===== config.mk =====
export PLATFORM = asap7
export DESIGN_NAME = alu_issue_ctrl_flat
export DESIGN_NICKNAME = d
export VERILOG_FILES = /design/src/rtl/alu_issue_ctrl_if.sv /design/src/rtl/alu_issue_ctrl.sv /design/src/flat_wrapper.sv
export SDC_FILE = /design/constraint.sdc
export NUM_CORES = 1
export LEC_CHECK = 0
export ABC_AREA = 1
export ABC_CLOCK_PERIOD_IN_PS = 260
export BUFFER_PORTS_ARGS = -buffer_cell BUFx2_ASAP7_75t_R
export CORE_MARGIN = 1.5
export CORE_UTILIZATION = 50
export CORNER = BC
export DETAILED_ROUTE_END_ITERATION = 8
export HOLD_SLACK_MARGIN = 8.0
export PLACE_DENSITY = 0.69
export SETUP_SLACK_MARGIN = 2.0
export SLEW_MARGIN = 30
export SYNTH_ARGS = -nofsm -noshare
export SYNTH_HDL_FRONTEND = slang
export SYNTH_SLANG_ARGS = --single-unit

===== constraint.sdc =====
# times in ps, capacitances in fF
create_clock -name clk -period 260 [get_ports clk]
set_clock_uncertainty 15 [all_clocks]
set_input_delay 13 -clock clk [delete_from_list [all_inputs] [get_ports clk]]
set_output_delay 13 -clock clk [all_outputs]
set_load 2 [all_outputs]

===== src/rtl/alu_issue_ctrl_if.sv =====
// Instruction handshake and ALU drive/return bus for alu_issue_ctrl.
// The controller uses the slave modport; the instruction source / ALU side uses master.
interface alu_issue_ctrl_if #(parameter int DW = 32);
  logic          instr_valid;
  logic          instr_ready;
  logic [31:0]   instr_data;
  logic [DW-1:0] alu_in1;
  logic [DW-1:0] alu_in2;
  logic [3:0]    alu_opcode;
  logic [3:0]    alu_cond;
  logic          alu_s;
  logic [2:0]    alu_sr_cont;
  logic [4:0]    alu_sr_bit;
  logic [15:0]   alu_imm;
  logic [DW-1:0] alu_out;
  logic [3:0]    alu_flags;

  modport master (
    output instr_valid, instr_data, alu_out, alu_flags,
    input  instr_ready, alu_in1, alu_in2, alu_opcode, alu_cond, alu_s,
           alu_sr_cont, alu_sr_bit, alu_imm
  );

  modport slave (
    input  instr_valid, instr_data, alu_out, alu_flags,
    output instr_ready, alu_in1, alu_in2, alu_opcode, alu_cond, alu_s,
           alu_sr_cont, alu_sr_bit, alu_imm
  );
endinterface


===== src/rtl/alu_issue_ctrl.sv =====
// alu_issue_ctrl: serial issue/writeback controller for the ALU.
// Accepts one instruction in IDLE, reads operands (READ), captures the ALU
// result (EXEC) and writes back register/flags (WB). Four cycles per instruction.
// Optional build macro ALU_ISSUE_R0_ZERO_EN: R0 reads as zero and writes to it are dropped.
module alu_issue_ctrl #(
  parameter int NREGS = 16,
  parameter int DW    = 32
) (
  input  logic          clk,
  input  logic          rst,
  alu_issue_ctrl_if.slave bus,
  output logic [3:0]    flags_q,
  output logic          retire,
  output logic          illegal,
  input  logic [3:0]    dbg_addr,
  output logic [DW-1:0] dbg_data
);

  typedef enum logic [1:0] {IDLE, READ, EXEC, WB} state_t;

  state_t        state, state_nx;
  logic [31:0]   ir;
  logic [DW-1:0] regs [NREGS];
  logic [DW-1:0] result_q;
  logic [3:0]    flag_tmp;
  logic          cond_met_q;

  logic [3:0] f_cond, f_op, f_rd, f_rn, f_rm;
  logic       f_s;
  logic       is_illegal, writes_op, do_write, do_flags;

  assign f_cond = ir[31:28];
  assign f_op   = ir[27:24];
  assign f_s    = ir[23];
  assign f_rd   = ir[22:19];
  assign f_rn   = ir[18:15];
  assign f_rm   = ir[14:11];

  // Latched fields go straight to the ALU; they only change on the next accept.
  assign bus.alu_cond    = f_cond;
  assign bus.alu_opcode  = f_op;
  assign bus.alu_s       = f_s;
  assign bus.alu_sr_cont = ir[10:8];
  assign bus.alu_sr_bit  = ir[7:3];
  assign bus.alu_imm     = ir[15:0];

  function automatic logic [DW-1:0] rd_reg(input logic [3:0] a);
    logic [DW-1:0] v;
    v = '0;
    if (int'(a) < NREGS) v = regs[a];
`ifdef ALU_ISSUE_R0_ZERO_EN
    if (a == 4'd0) v = '0;
`endif
    return v;
  endfunction

  // Flags are {N, Z, C, V}.
  function automatic logic cond_ok(input logic [3:0] c, input logic [3:0] f);
    logic n, z, cy, v;
    {n, z, cy, v} = f;
    case (c)
      4'b0000: return 1'b1;
      4'b0001: return z;
      4'b0010: return !z && (n == v);
      4'b0011: return n != v;
      4'b0100: return n == v;
      4'b0101: return z || (n != v);
      4'b0110: return cy && !z;
      4'b0111: return !cy;
      4'b1000: return cy;
      default: return 1'b0;
    endcase
  endfunction

  // Opcode classification and writeback qualification.
  always_comb begin
    is_illegal = (f_op == 4'b1000) || (f_op == 4'b1001) || (f_op == 4'b1010) ||
                 (f_op == 4'b1100) || (f_op == 4'b1111);
    writes_op  = (f_op <= 4'b0111) || (f_op == 4'b1101);
    do_write   = cond_met_q && writes_op && (int'(f_rd) < NREGS);
`ifdef ALU_ISSUE_R0_ZERO_EN
    if (f_rd == 4'd0) do_write = 1'b0;
`endif
    do_flags   = cond_met_q && !is_illegal && (f_s || (f_op == 4'b1011));
  end

  assign dbg_data = rd_reg(dbg_addr);

  // State register.
  always_ff @(posedge clk) begin
    if (rst) state <= IDLE;
    else     state <= state_nx;
  end

  // Next-state and handshake/retire outputs.
  always_comb begin
    state_nx        = state;
    bus.instr_ready = 1'b0;
    retire          = 1'b0;
    illegal         = 1'b0;
    case (state)
      IDLE: begin
        bus.instr_ready = 1'b1;
        if (bus.instr_valid) state_nx = READ;
      end
      READ: state_nx = EXEC;
      EXEC: state_nx = WB;
      WB: begin
        retire   = 1'b1;
        illegal  = is_illegal;
        state_nx = IDLE;
      end
      default: state_nx = IDLE;
    endcase
  end

  // Datapath: instruction latch, operand read, result capture, writeback.
  always_ff @(posedge clk) begin
    if (rst) begin
      ir          <= '0;
      bus.alu_in1 <= '0;
      bus.alu_in2 <= '0;
      result_q    <= '0;
      flag_tmp    <= '0;
      cond_met_q  <= 1'b0;
      flags_q     <= '0;
      for (int unsigned i = 0; i < NREGS; i++) regs[i] <= '0;
    end else begin
      case (state)
        IDLE: if (bus.instr_valid) ir <= bus.instr_data;
        READ: begin
          bus.alu_in1 <= rd_reg(f_rn);
          bus.alu_in2 <= rd_reg(f_rm);
        end
        EXEC: begin
          result_q   <= bus.alu_out;
          flag_tmp   <= bus.alu_flags;
          cond_met_q <= cond_ok(f_cond, flags_q);
        end
        WB: begin
          if (do_write) regs[f_rd] <= result_q;
          if (do_flags) flags_q    <= flag_tmp;
        end
        default: ;
      endcase
    end
  end

endmodule


===== src/flat_wrapper.sv =====
// flat-port wrapper written by rule: the top's interface ports become plain ports
module alu_issue_ctrl_flat 
#(
  parameter int NREGS = 16,
  parameter int DW    = 32
)
  (clk, rst, flags_q, retire, illegal, dbg_addr, dbg_data, bus_instr_valid, bus_instr_data, bus_alu_out, bus_alu_flags, bus_instr_ready, bus_alu_in1, bus_alu_in2, bus_alu_opcode, bus_alu_cond, bus_alu_s, bus_alu_sr_cont, bus_alu_sr_bit, bus_alu_imm);
  alu_issue_ctrl_if #(.DW(DW)) bus_i ();
  input  logic clk;
  input  logic rst;
  output logic [3:0] flags_q;
  output logic retire;
  output logic illegal;
  input  logic [3:0] dbg_addr;
  output logic [DW-1:0] dbg_data;
  input wire logic [$bits(bus_i.instr_valid)-1:0] bus_instr_valid;
  input wire logic [$bits(bus_i.instr_data)-1:0] bus_instr_data;
  input wire logic [$bits(bus_i.alu_out)-1:0] bus_alu_out;
  input wire logic [$bits(bus_i.alu_flags)-1:0] bus_alu_flags;
  output wire logic [$bits(bus_i.instr_ready)-1:0] bus_instr_ready;
  output wire logic [$bits(bus_i.alu_in1)-1:0] bus_alu_in1;
  output wire logic [$bits(bus_i.alu_in2)-1:0] bus_alu_in2;
  output wire logic [$bits(bus_i.alu_opcode)-1:0] bus_alu_opcode;
  output wire logic [$bits(bus_i.alu_cond)-1:0] bus_alu_cond;
  output wire logic [$bits(bus_i.alu_s)-1:0] bus_alu_s;
  output wire logic [$bits(bus_i.alu_sr_cont)-1:0] bus_alu_sr_cont;
  output wire logic [$bits(bus_i.alu_sr_bit)-1:0] bus_alu_sr_bit;
  output wire logic [$bits(bus_i.alu_imm)-1:0] bus_alu_imm;
  assign bus_i.instr_valid = bus_instr_valid;
  assign bus_i.instr_data = bus_instr_data;
  assign bus_i.alu_out = bus_alu_out;
  assign bus_i.alu_flags = bus_alu_flags;
  assign bus_instr_ready = bus_i.instr_ready;
  assign bus_alu_in1 = bus_i.alu_in1;
  assign bus_alu_in2 = bus_i.alu_in2;
  assign bus_alu_opcode = bus_i.alu_opcode;
  assign bus_alu_cond = bus_i.alu_cond;
  assign bus_alu_s = bus_i.alu_s;
  assign bus_alu_sr_cont = bus_i.alu_sr_cont;
  assign bus_alu_sr_bit = bus_i.alu_sr_bit;
  assign bus_alu_imm = bus_i.alu_imm;
  alu_issue_ctrl #(.NREGS(NREGS), .DW(DW)) u_core (.clk(clk), .rst(rst), .bus(bus_i), .flags_q(flags_q), .retire(retire), .illegal(illegal), .dbg_addr(dbg_addr), .dbg_data(dbg_data));
endmodule

==> flow_summary.toml, run 1 <==
[route]
drt_iter0_drc = 954
drt-pass1-iter-count = 7
drc = 0
vias = 56430
via_per_inst = 8.514
wl_per_cell_um = 3.211
wirelength_mm = 21.28
ant_nets = 0

[grt]
grt_pass1_vias = 49670
grt_pass1_wl_mm = 30.91
overflow = 0
gr-usage-all-layers = 0.1495
grt_max_degree = 58

[finish]
utilization = 0.5535
drive_gt1_frac = 0.2523
final_net_count = 6329
n_antenna_cell = 0
syn_to_final_growth_pct = 9.966
fin_cells = 6628

[synthesis]
yosysTopAreaCellShare = 0.2628
synth_comb_area_leader = "compound AO/OA/AOI/OAI gates"
syn-cell-area_um2 = 722.3
synthAdderAreaFrac = 0
syn-mean-instance-area_um2 = 0.1271
synthSimpleGateAreaFrac = 0.2523
yosysTopAreaCell = "DFFHQNx1"
yosysWarningCount = 1
synth_seq_cells = 651
synth_cells = 5683
synthesis.nets = 5758
yosys.cell_types.count = 30
synthXorXnorAreaFrac = 0.0004441
ys_seq_area_frac = 0.2628
synth_compound_area_frac = 0.3733
synthTopCellsByArea = "DFFHQNx1 (26%), OAI21x1 (13%), AOI21x1 (11%)"

[clock_tree]
clock-root-buffer = "BUFx8"
htree_levels = 2
tritoncts = "built"
clk_pin_slew_ps = 14
cts_sinks = 651
cts_inserted_buffers = 37
ctsLongestPathBuffers = 3
clk-insertion-delay-late_ps = 77

[timing]
holdWs_ps = 16.72
period_share = 0.9907
tightest_slew_ps = 156.6
setup-violations-final = 0
max-slew-margin-rel = 0.5107
finalHoldViolations = 0
max_clock_freq_ghz = 3.882
rsz0062_at_grt = "yes"
period_minus_slack_ps = 257.6
slew_viol_final = 0
tns_ps = 0

[floorplanning]
die_h_um = 41.01
num_io_pins = 211
dieWidth_um = 41.01
start_util = 0.5033
fp.coreArea_um2 = 1435
fp-row-count = 140
dieArea_um2 = 1682

[power_and_ir_drop]
p_leak_nw = 494.1
vdd_drop_max_mv = 6.307
power_density_nw_per_um2 = 12620
totalPowerFinal_mw = 10.02

[critical_path]
crit_type = "input port to output port"
cp_num_buf_inv = 4
cpPeakStageDelay_ps = 30
cp.arrival_ps = 230
worst_setup_path_end_kind = "output port"
crit_slowest_cell = "AO21x1"
critical_path.top_delay_family = "buffers and inverters"
crit_required_ps = 232
cp_cell_sequence = "BUFx4 > INVx5 > BUFx6f > AO21x1 > AO21x1 > NAND3x1 > NAND2x1 > NAND2x1 > BUFx2"
worstSetupStartpointType = "input port"
crit_fanout = 45

[place]
finalWeightedCongestion = 0.5972
placed_cells = 6058
io_buffers = 210
dpl.hpwl_mm = 14.62

[run]
drv_cap = 0

[hold_path]
min_path_type = "input port to flip-flop"

[status]
status = "complete, no violations"
[Yosys cell counts (all sizes together)]
library cell,count
AND2,42
AND3,1
AO21,616
AOI21,695
AOI211,128
BUF,585
DFFHQN,651
INV,546
NAND2,684
NAND3,555
NOR2,141
NOR3,4
OA21,125
OA211,33
OAI21,820
OR2,55
XNOR2,2
[logic make-up (layout without fill, tap and decap cells)]
logic type,after synthesis,count (layout)
compound gates,2417,2417
simple gates,1482,1482
buf+inv,1131,1725
flops,651,651
xor+xnor,2,2
[through the flow]
step | worst slack, ps | area, um^2
after floorplan | 46.55 | 722.3
after global placement | 15.66 | 738.9
after detailed placement | 11.71 | 738.9
after CTS | 2.212 | 789.8
after global routing | 1.008 | 794.3
final | 2.406 | 794.3
[per-layer routing]
layer | global-route usage | wire (um)
M7 | 0 | 0
M6 | 0 | 2
M5 | 0.02579 | 570
M4 | 0.03893 | 3122
M3 | 0.3130 | 10550
M2 | 0.3466 | 7035
[flip-flops by register name (all words and copies together), names as in the netlist]
name,flops
u_core.result_q,32
u_core.flags_q,4
u_core.flag_tmp,4
u_core.bus.alu_in1,32
u_core.ir,32
u_core.state,2
u_core.bus.alu_in2,32
u_core.regs,512
u_core.cond_met_q,1
[cells in the final DEF (no fill, tap or decap), types with 13 or more instances in the layout]
| cell | netlist | final |
|---|---|---|
| BUFx6f | 7 | 171 |
| OAI21x1 | 820 | 820 |
| OA21x2 | 125 | 125 |
| DFFHQNx2 | 0 | 20 |
| OR2x2 | 55 | 55 |
| BUFx16f | 0 | 32 |
| BUFx2 | 379 | 661 |
| AND2x2 | 41 | 40 |
| INVx3 | 2 | 13 |
| NOR2x1 | 138 | 135 |
| BUFx3 | 112 | 281 |
| INVx1 | 536 | 522 |
| NAND2x1 | 683 | 682 |
| NAND3x2 | 84 | 84 |
| AO21x1 | 616 | 615 |
| AOI21x1 | 695 | 695 |
| AOI211x1 | 128 | 128 |
| DFFHQNx1 | 651 | 625 |
| NAND3x1 | 471 | 471 |
| OA211x2 | 33 | 33 |
[where the power goes]
| part | internal (mW) | switching [mW] | leakage [nW] |
|---|---|---|---|
| logic | 1.02 | 2.00 | 370 |
| registers | 3.88 | 0.0597 | 109 |
| clock network | 1.58 | 1.48 | 15.2 |
[worst paths after layout]
kind | from | to | slack, ps | cells after the start
worst min register to register | u_core.regs[15][6] | u_core.regs[15][6] | 20 | 1
worst min-delay path | bus_instr_data[21] | u_core.ir[21] | 17 | 9
worst max register to register | u_core.ir[15] | u_core.bus.alu_in1[8] | 4 | 9
worst max-delay path | dbg_addr[0] | dbg_data[22] | 2 | 9
[area by class of cell]
class | count | area (um^2)
clock inverter | 11 | 2.274
fill | 7402 | 640.7
clock buffer | 51 | 14.27
multi-input combinational | 3901 | 452.5
timing repair buffer | 1117 | 100.0
tap | 351 | 10.24
inverter | 546 | 24.64
sequential | 651 | 190.3
[tightest hold or removal path: cells and delay by family]
family,cells,cell delay (ps)
buffers and inverters,7,77
AO/OA/AOI/OAI,1,22
AND/OR/NAND/NOR,1,5
[timing repair]
action | in CTS | in global routing
endpoints found under the hold margin | 345 | 0
pin swaps | 0 | 7
gates resized for setup | 18 | 24
setup buffers | 14 | 43
hold buffers | 452 | 0
endpoints found under the setup margin | 13 | 58
No activity file was read; power rests on OpenSTA's default activity.
==> run 2: changes to the inputs <==
Settings changed: ABC_AREA 1 to unset.
==> flow_summary.toml, run 2 <==
[hold_path]
min_path_type = "input port to flip-flop"

[timing]
tightest_slew_ps = 185.2
period_share = 1.050
rsz0062_at_grt = "yes"
tns_ps = -117.0
max-slew-margin-rel = 0.4212
setup-violations-final = 19
slew_viol_final = 0
layout_setup_ws_ps = -13.11
finalHoldViolations = 0
period_minus_slack_ps = 273.1
holdWs_ps = 14.64
max_clock_freq_ghz = 3.661

[grt]
grt_pass1_vias = 45540
gr-usage-all-layers = 0.1697
grt_max_degree = 81
overflow = 0
grt_pass1_wl_mm = 28.86

[status]
violations = "negative setup slack"
status = "complete, but fails checks"

[critical_path]
cp_num_buf_inv = 1
worst_setup_path_end_kind = "output port"
critical_path.top_delay_family = "compound AO/OA/AOI/OAI gates"
crit_slowest_cell = "DFFHQNx1"
cpPeakStageDelay_ps = 42
crit_top_cell = "OA211x2"
crit_type = "flip-flop to output port"
crit_required_ps = 232
cp_cell_sequence = "NAND2x1 > OA211x2 > OR3x1 > OA211x2 > AO21x1 > BUFx3"
rrSetupSlack_ps = 3
cp.arrival_ps = 245
worstSetupStartpointType = "flip-flop"
crit_fanout = 2

[floorplanning]
fp-row-count = 127
dieWidth_um = 37.51
fp.coreArea_um2 = 1181
num_io_pins = 211
dieArea_um2 = 1407
die_h_um = 37.51
start_util = 0.5041

[route]
top_layer = "M7"
drt_iter0_drc = 1432
wl_per_cell_um = 3.469
m4WireLength_mm = 3.537
wirelength_mm = 20.75
vias = 54050
wl_m2_mm = 6.176
drt-pass1-iter-count = 5
wl_m3_mm = 10.25
drc = 0
via_per_inst = 9.035
ant_nets = 0

[synthesis]
yosysWarningCount = 1
yosys.cell_types.count = 33
synthSimpleGateAreaFrac = 0.2457
synth_compound_area_frac = 0.3223
yosysTopAreaCell = "DFFHQNx1"
syn-mean-instance-area_um2 = 0.1184
ys_seq_area_frac = 0.3187
synth_seq_cells = 651
synthXorXnorAreaFrac = 0.0008079
synth_cells = 5032
netlist_top_cells_count = "OA211x2 (787), NAND2x1 (688), DFFHQNx1 (651)"
synth_comb_area_leader = "compound AO/OA/AOI/OAI gates"
syn-cell-area_um2 = 595.6
yosysTopAreaCellShare = 0.3187
synthAdderAreaFrac = 0
synthArstFlopShare = 0
yosysMostFrequentCell = "OA211x2"
synthesis.nets = 5107
synthTopCellsByArea = "DFFHQNx1 (32%), OA211x2 (15%), NAND2x1 (10%)"
synthFlopType = "DFFHQNx1"

[finish]
drive_gt1_frac = 0.3762
final_net_count = 5714
syn_to_final_growth_pct = 13.26
top_register = "u_core.regs"
most-common-layout-cells = "OA211x2 (787), NAND2x1 (686), BUFx2 (652)"
final_common_cell = "OA211x2"
largest_reg_flops = 512
n_antenna_cell = 0
fillers = 6244
utilization = 0.5710

[clock_tree]
cts_inserted_buffers = 37
htree_levels = 2
tritoncts = "built"
clk-insertion-delay-late_ps = 77
clk_pin_slew_ps = 16
clock-root-buffer = "BUFx8"
cts_sinks = 651
ctsLongestPathBuffers = 3

[run]
drv_cap = 0

[place]
dpl.hpwl_mm = 12.63
finalWeightedCongestion = 0.6185
io_buffers = 210
place_ws_ps = 18.18

[power_and_ir_drop]
p_leak_nw = 483.2
totalPowerFinal_mw = 9.214
power_density_nw_per_um2 = 13660
vdd_drop_max_mv = 6.308
## run 2: routing by layer
| metal | track usage | vias up |
|---|---|---|
| M2 | 0.3658 | 29300 |
| M6 | 0 | 6 |
| M5 | 0.03660 | 11 |
| M1 | - | 18790 |
| M3 | 0.3617 | 5294 |
| M7 | 0.001460 | - |
| M4 | 0.05721 | 643 |
## run 2: metrics by stage
step	cell area [um^2]	cells
after floorplan	595.6	5032
after global placement	606.1	5260
after detailed placement	606.1	5260
after CTS	671.1	5947
after global routing	674.5	5982
final	674.5	5982
## run 2: timing repair
item | 4_1_cts | 5_1_grt
hold buffers | 472 | 0
setup endpoints to repair | 33 | 72
pin swaps | 104 | 49
hold endpoints to repair | 333 | 0
setup buffers | 151 | 35
resized for setup | 62 | 22
## run 2: cells by family after synthesis
kind of cell	Yosys count
XOR/XNOR	3
buffers and inverters	1030
AO/OA/AOI/OAI	1729
AND/OR/NAND/NOR	1619
flip-flops	651
## run 2: final timing paths
kind / startpoint / endpoint / cells past startpoint
worst max register to register: u_core.ir[12] / u_core.bus.alu_in2[15] / 5
worst max-delay path: u_core.regs[9][8] / dbg_data[8] / 6
worst min-delay path: bus_alu_out[12] / u_core.result_q[12] / 8
worst min register to register: u_core.regs[4][22] / u_core.regs[4][22] / 2
## run 2: worst min-delay path, delay by kind of cell
kind                   cells  cell delay [ps]
buffers and inverters      7               83
AOI/OAI and AO/OA          1               20
## run 2: area by class of cell
class,count,area [um^2],area share
Inverter,440,19.51,0.02892
Multi-Input combinational cell,3351,339.0,0.5026
Sequential cell,651,190.3,0.2820
Timing Repair Buffer,1158,100.2,0.1485
Clock buffer,57,15.47,0.02293
Clock inverter,7,0.8456,0.001254
Tap cell,318,9.273,0.01375
## run 2: power breakdown
part | switching (mW) | internal (mW)
sequential | 0.0805 | 3.88
combinational | 1.17 | 0.944
clock | 1.45 | 1.69
total | 2.70 | 6.52
==> run 3: changes to the inputs <==
Settings changed: CORE_ASPECT_RATIO set to 1.5.
==> flow_summary.toml, run 3 (synthesis gave the netlist of run 2 again) <==
[power_and_ir_drop]
vdd_drop_max_mv = 6.290
p_leak_nw = 485.5
power_density_nw_per_um2 = 13420

[finish]
top_register = "u_core.regs"
most-common-layout-cells = "OA211x2 (787), NAND2x1 (683), BUFx2 (646)"
largest_reg_flops = 512
drive_gt1_frac = 0.3803
syn_to_final_growth_pct = 13.83
fillers = 6326
seq_area_um2 = 190.4
final_net_count = 5723
multi_input_area_um2 = 339.3
n_antenna_cell = 0
final_common_cell = "OA211x2"
utilization = 0.5721

[critical_path]
cp_cell_sequence = "BUFx5 > BUFx6f > OA211x2 > OR3x1 > AND3x1 > AO21x1 > BUFx3"
worst_setup_path_end_kind = "output port"
critical_path.top_delay_family = "compound AO/OA/AOI/OAI gates"
crit_fanout = 75
worstSetupStartpointType = "input port"
crit_type = "input port to output port"
startpoint = "dbg_addr[1]"
cp_num_buf_inv = 3
cpPeakStageDelay_ps = 65
reg2reg_from = "u_core.ir[13]"
crit_required_ps = 232
cp.arrival_ps = 251
crit_slowest_cell = "OA211x2"

[floorplanning]
fp-row-count = 156
num_io_pins = 211
fp.coreArea_um2 = 1185
start_util = 0.5026
dieWidth_um = 31.18
dieArea_um2 = 1411
die_h_um = 45.27

[clock_tree]
cts_sinks = 651
cts_inserted_buffers = 35
clock-root-buffer = "BUFx8"
clk_pin_slew_ps = 22
clk-insertion-delay-late_ps = 78
tritoncts = "built"
ctsLongestPathBuffers = 3
htree_levels = 2

[route]
drc = 0
wl_m3_mm = 11.10
ant_nets = 0
vias = 54110
via_per_inst = 8.925
wl_per_cell_um = 3.545
drt_iter0_drc = 1571
wirelength_mm = 21.49
top_layer = "M7"
drt-pass1-iter-count = 5
wl_m2_mm = 5.986
m4WireLength_mm = 3.401

[timing]
setup-violations-final = 32
period_minus_slack_ps = 278.6
period_share = 1.072
holdWs_ps = 14.24
tightest_slew_ps = 175.1
rsz0062_at_grt = "yes"
max_clock_freq_ghz = 3.589
slew_viol_final = 0
layout_setup_ws_ps = -18.60
finalHoldViolations = 0
max-slew-margin-rel = 0.4529

[status]
violations = "negative setup slack"
status = "complete, but fails checks"

[grt]
grt_pass1_wl_mm = 29.81
grt_max_degree = 90
grt_pass1_vias = 46620
overflow = 0
gr-usage-all-layers = 0.1750

[place]
io_buffers = 210
place_ws_ps = 9.935
finalWeightedCongestion = 0.6211
dpl.hpwl_mm = 13.69

[hold_path]
min_from = "bus_instr_data[13]"
min_path_type = "input port to flip-flop"

[run]
drv_cap = 0
## run 3: changes by cell type in the layout (fill, tap and decap cells not counted), sizes merged
cell	previous run	this run
BUF	1215	1224
INV	446	445
## run 3: report_power, final
group	switching (mW)	total [mW]	internal, mW
logic	1.19	2.15	0.964
registers	0.0839	3.96	3.88
clock network	1.42	2.98	1.56
total	2.70	9.10	6.40
## run 3: stage by stage
| step | cell area, um^2 | setup TNS, ps | power, mW | std cells |
|---|---|---|---|---|
| 4_1_cts | 675.3 | -203.2 | 9.018 | 6043 |
| 3_3_place_gp | 610.9 | 0 | 5.983 | 5356 |
| 3_5_place_dp | 610.9 | 0 | 5.993 | 5356 |
| 6_report | 677.9 | -185.3 | 9.096 | 6063 |
| 2_1_floorplan | 595.6 | 0 | 5.553 | 5032 |
| 5_1_grt | 677.9 | -347.8 | 9.218 | 6063 |
## run 3: worst paths after layout
check,slack [ps],endpoint,cells after the start
worst max register to register,-8,u_core.bus.alu_in2[17],6
worst min register to register,27,u_core.regs[1][28],1
worst max-delay path,-19,dbg_data[23],7
worst min-delay path,14,u_core.ir[13],8
## run 3: timing repair
action                                  4_1_cts  5_1_grt
gates resized for setup                      80       25
cloned                                        0        1
hold endpoints to repair                    366       23
endpoints found under the setup margin       33       72
hold buffers                                468        1
pin swaps                                    77       45
setup buffers                               158       17
## run 3: final cells by class
cell class              instances  share of cell area
inverters                     440             0.02875
clock buffers                  55             0.02125
flip-flops and latches        651              0.2809
clock inverters                 6            0.001054
multi-input cells            3351              0.5005
repair buffers               1169              0.1507
well taps                     391             0.01682
## run 3: routing by layer
| metal | GRT usage | up-vias |
|---|---|---|
| M1 | - | 18810 |
| M2 | 0.3648 | 29490 |
| M3 | 0.3874 | 5187 |
| M4 | 0.04342 | 587 |
| M5 | 0.04656 | 20 |
| M6 | 0.0005256 | 13 |
| M7 | 0.003663 | - |
## run 3: worst register-to-register path: cells and delay by family, from the launching register on
| kind | cells | stage delay, ps |
|---|---|---|
| simple gates | 2 | 53 |
| buf+inv | 1 | 21 |
| flops | 1 | 49 |
| compound gates | 3 | 120 |
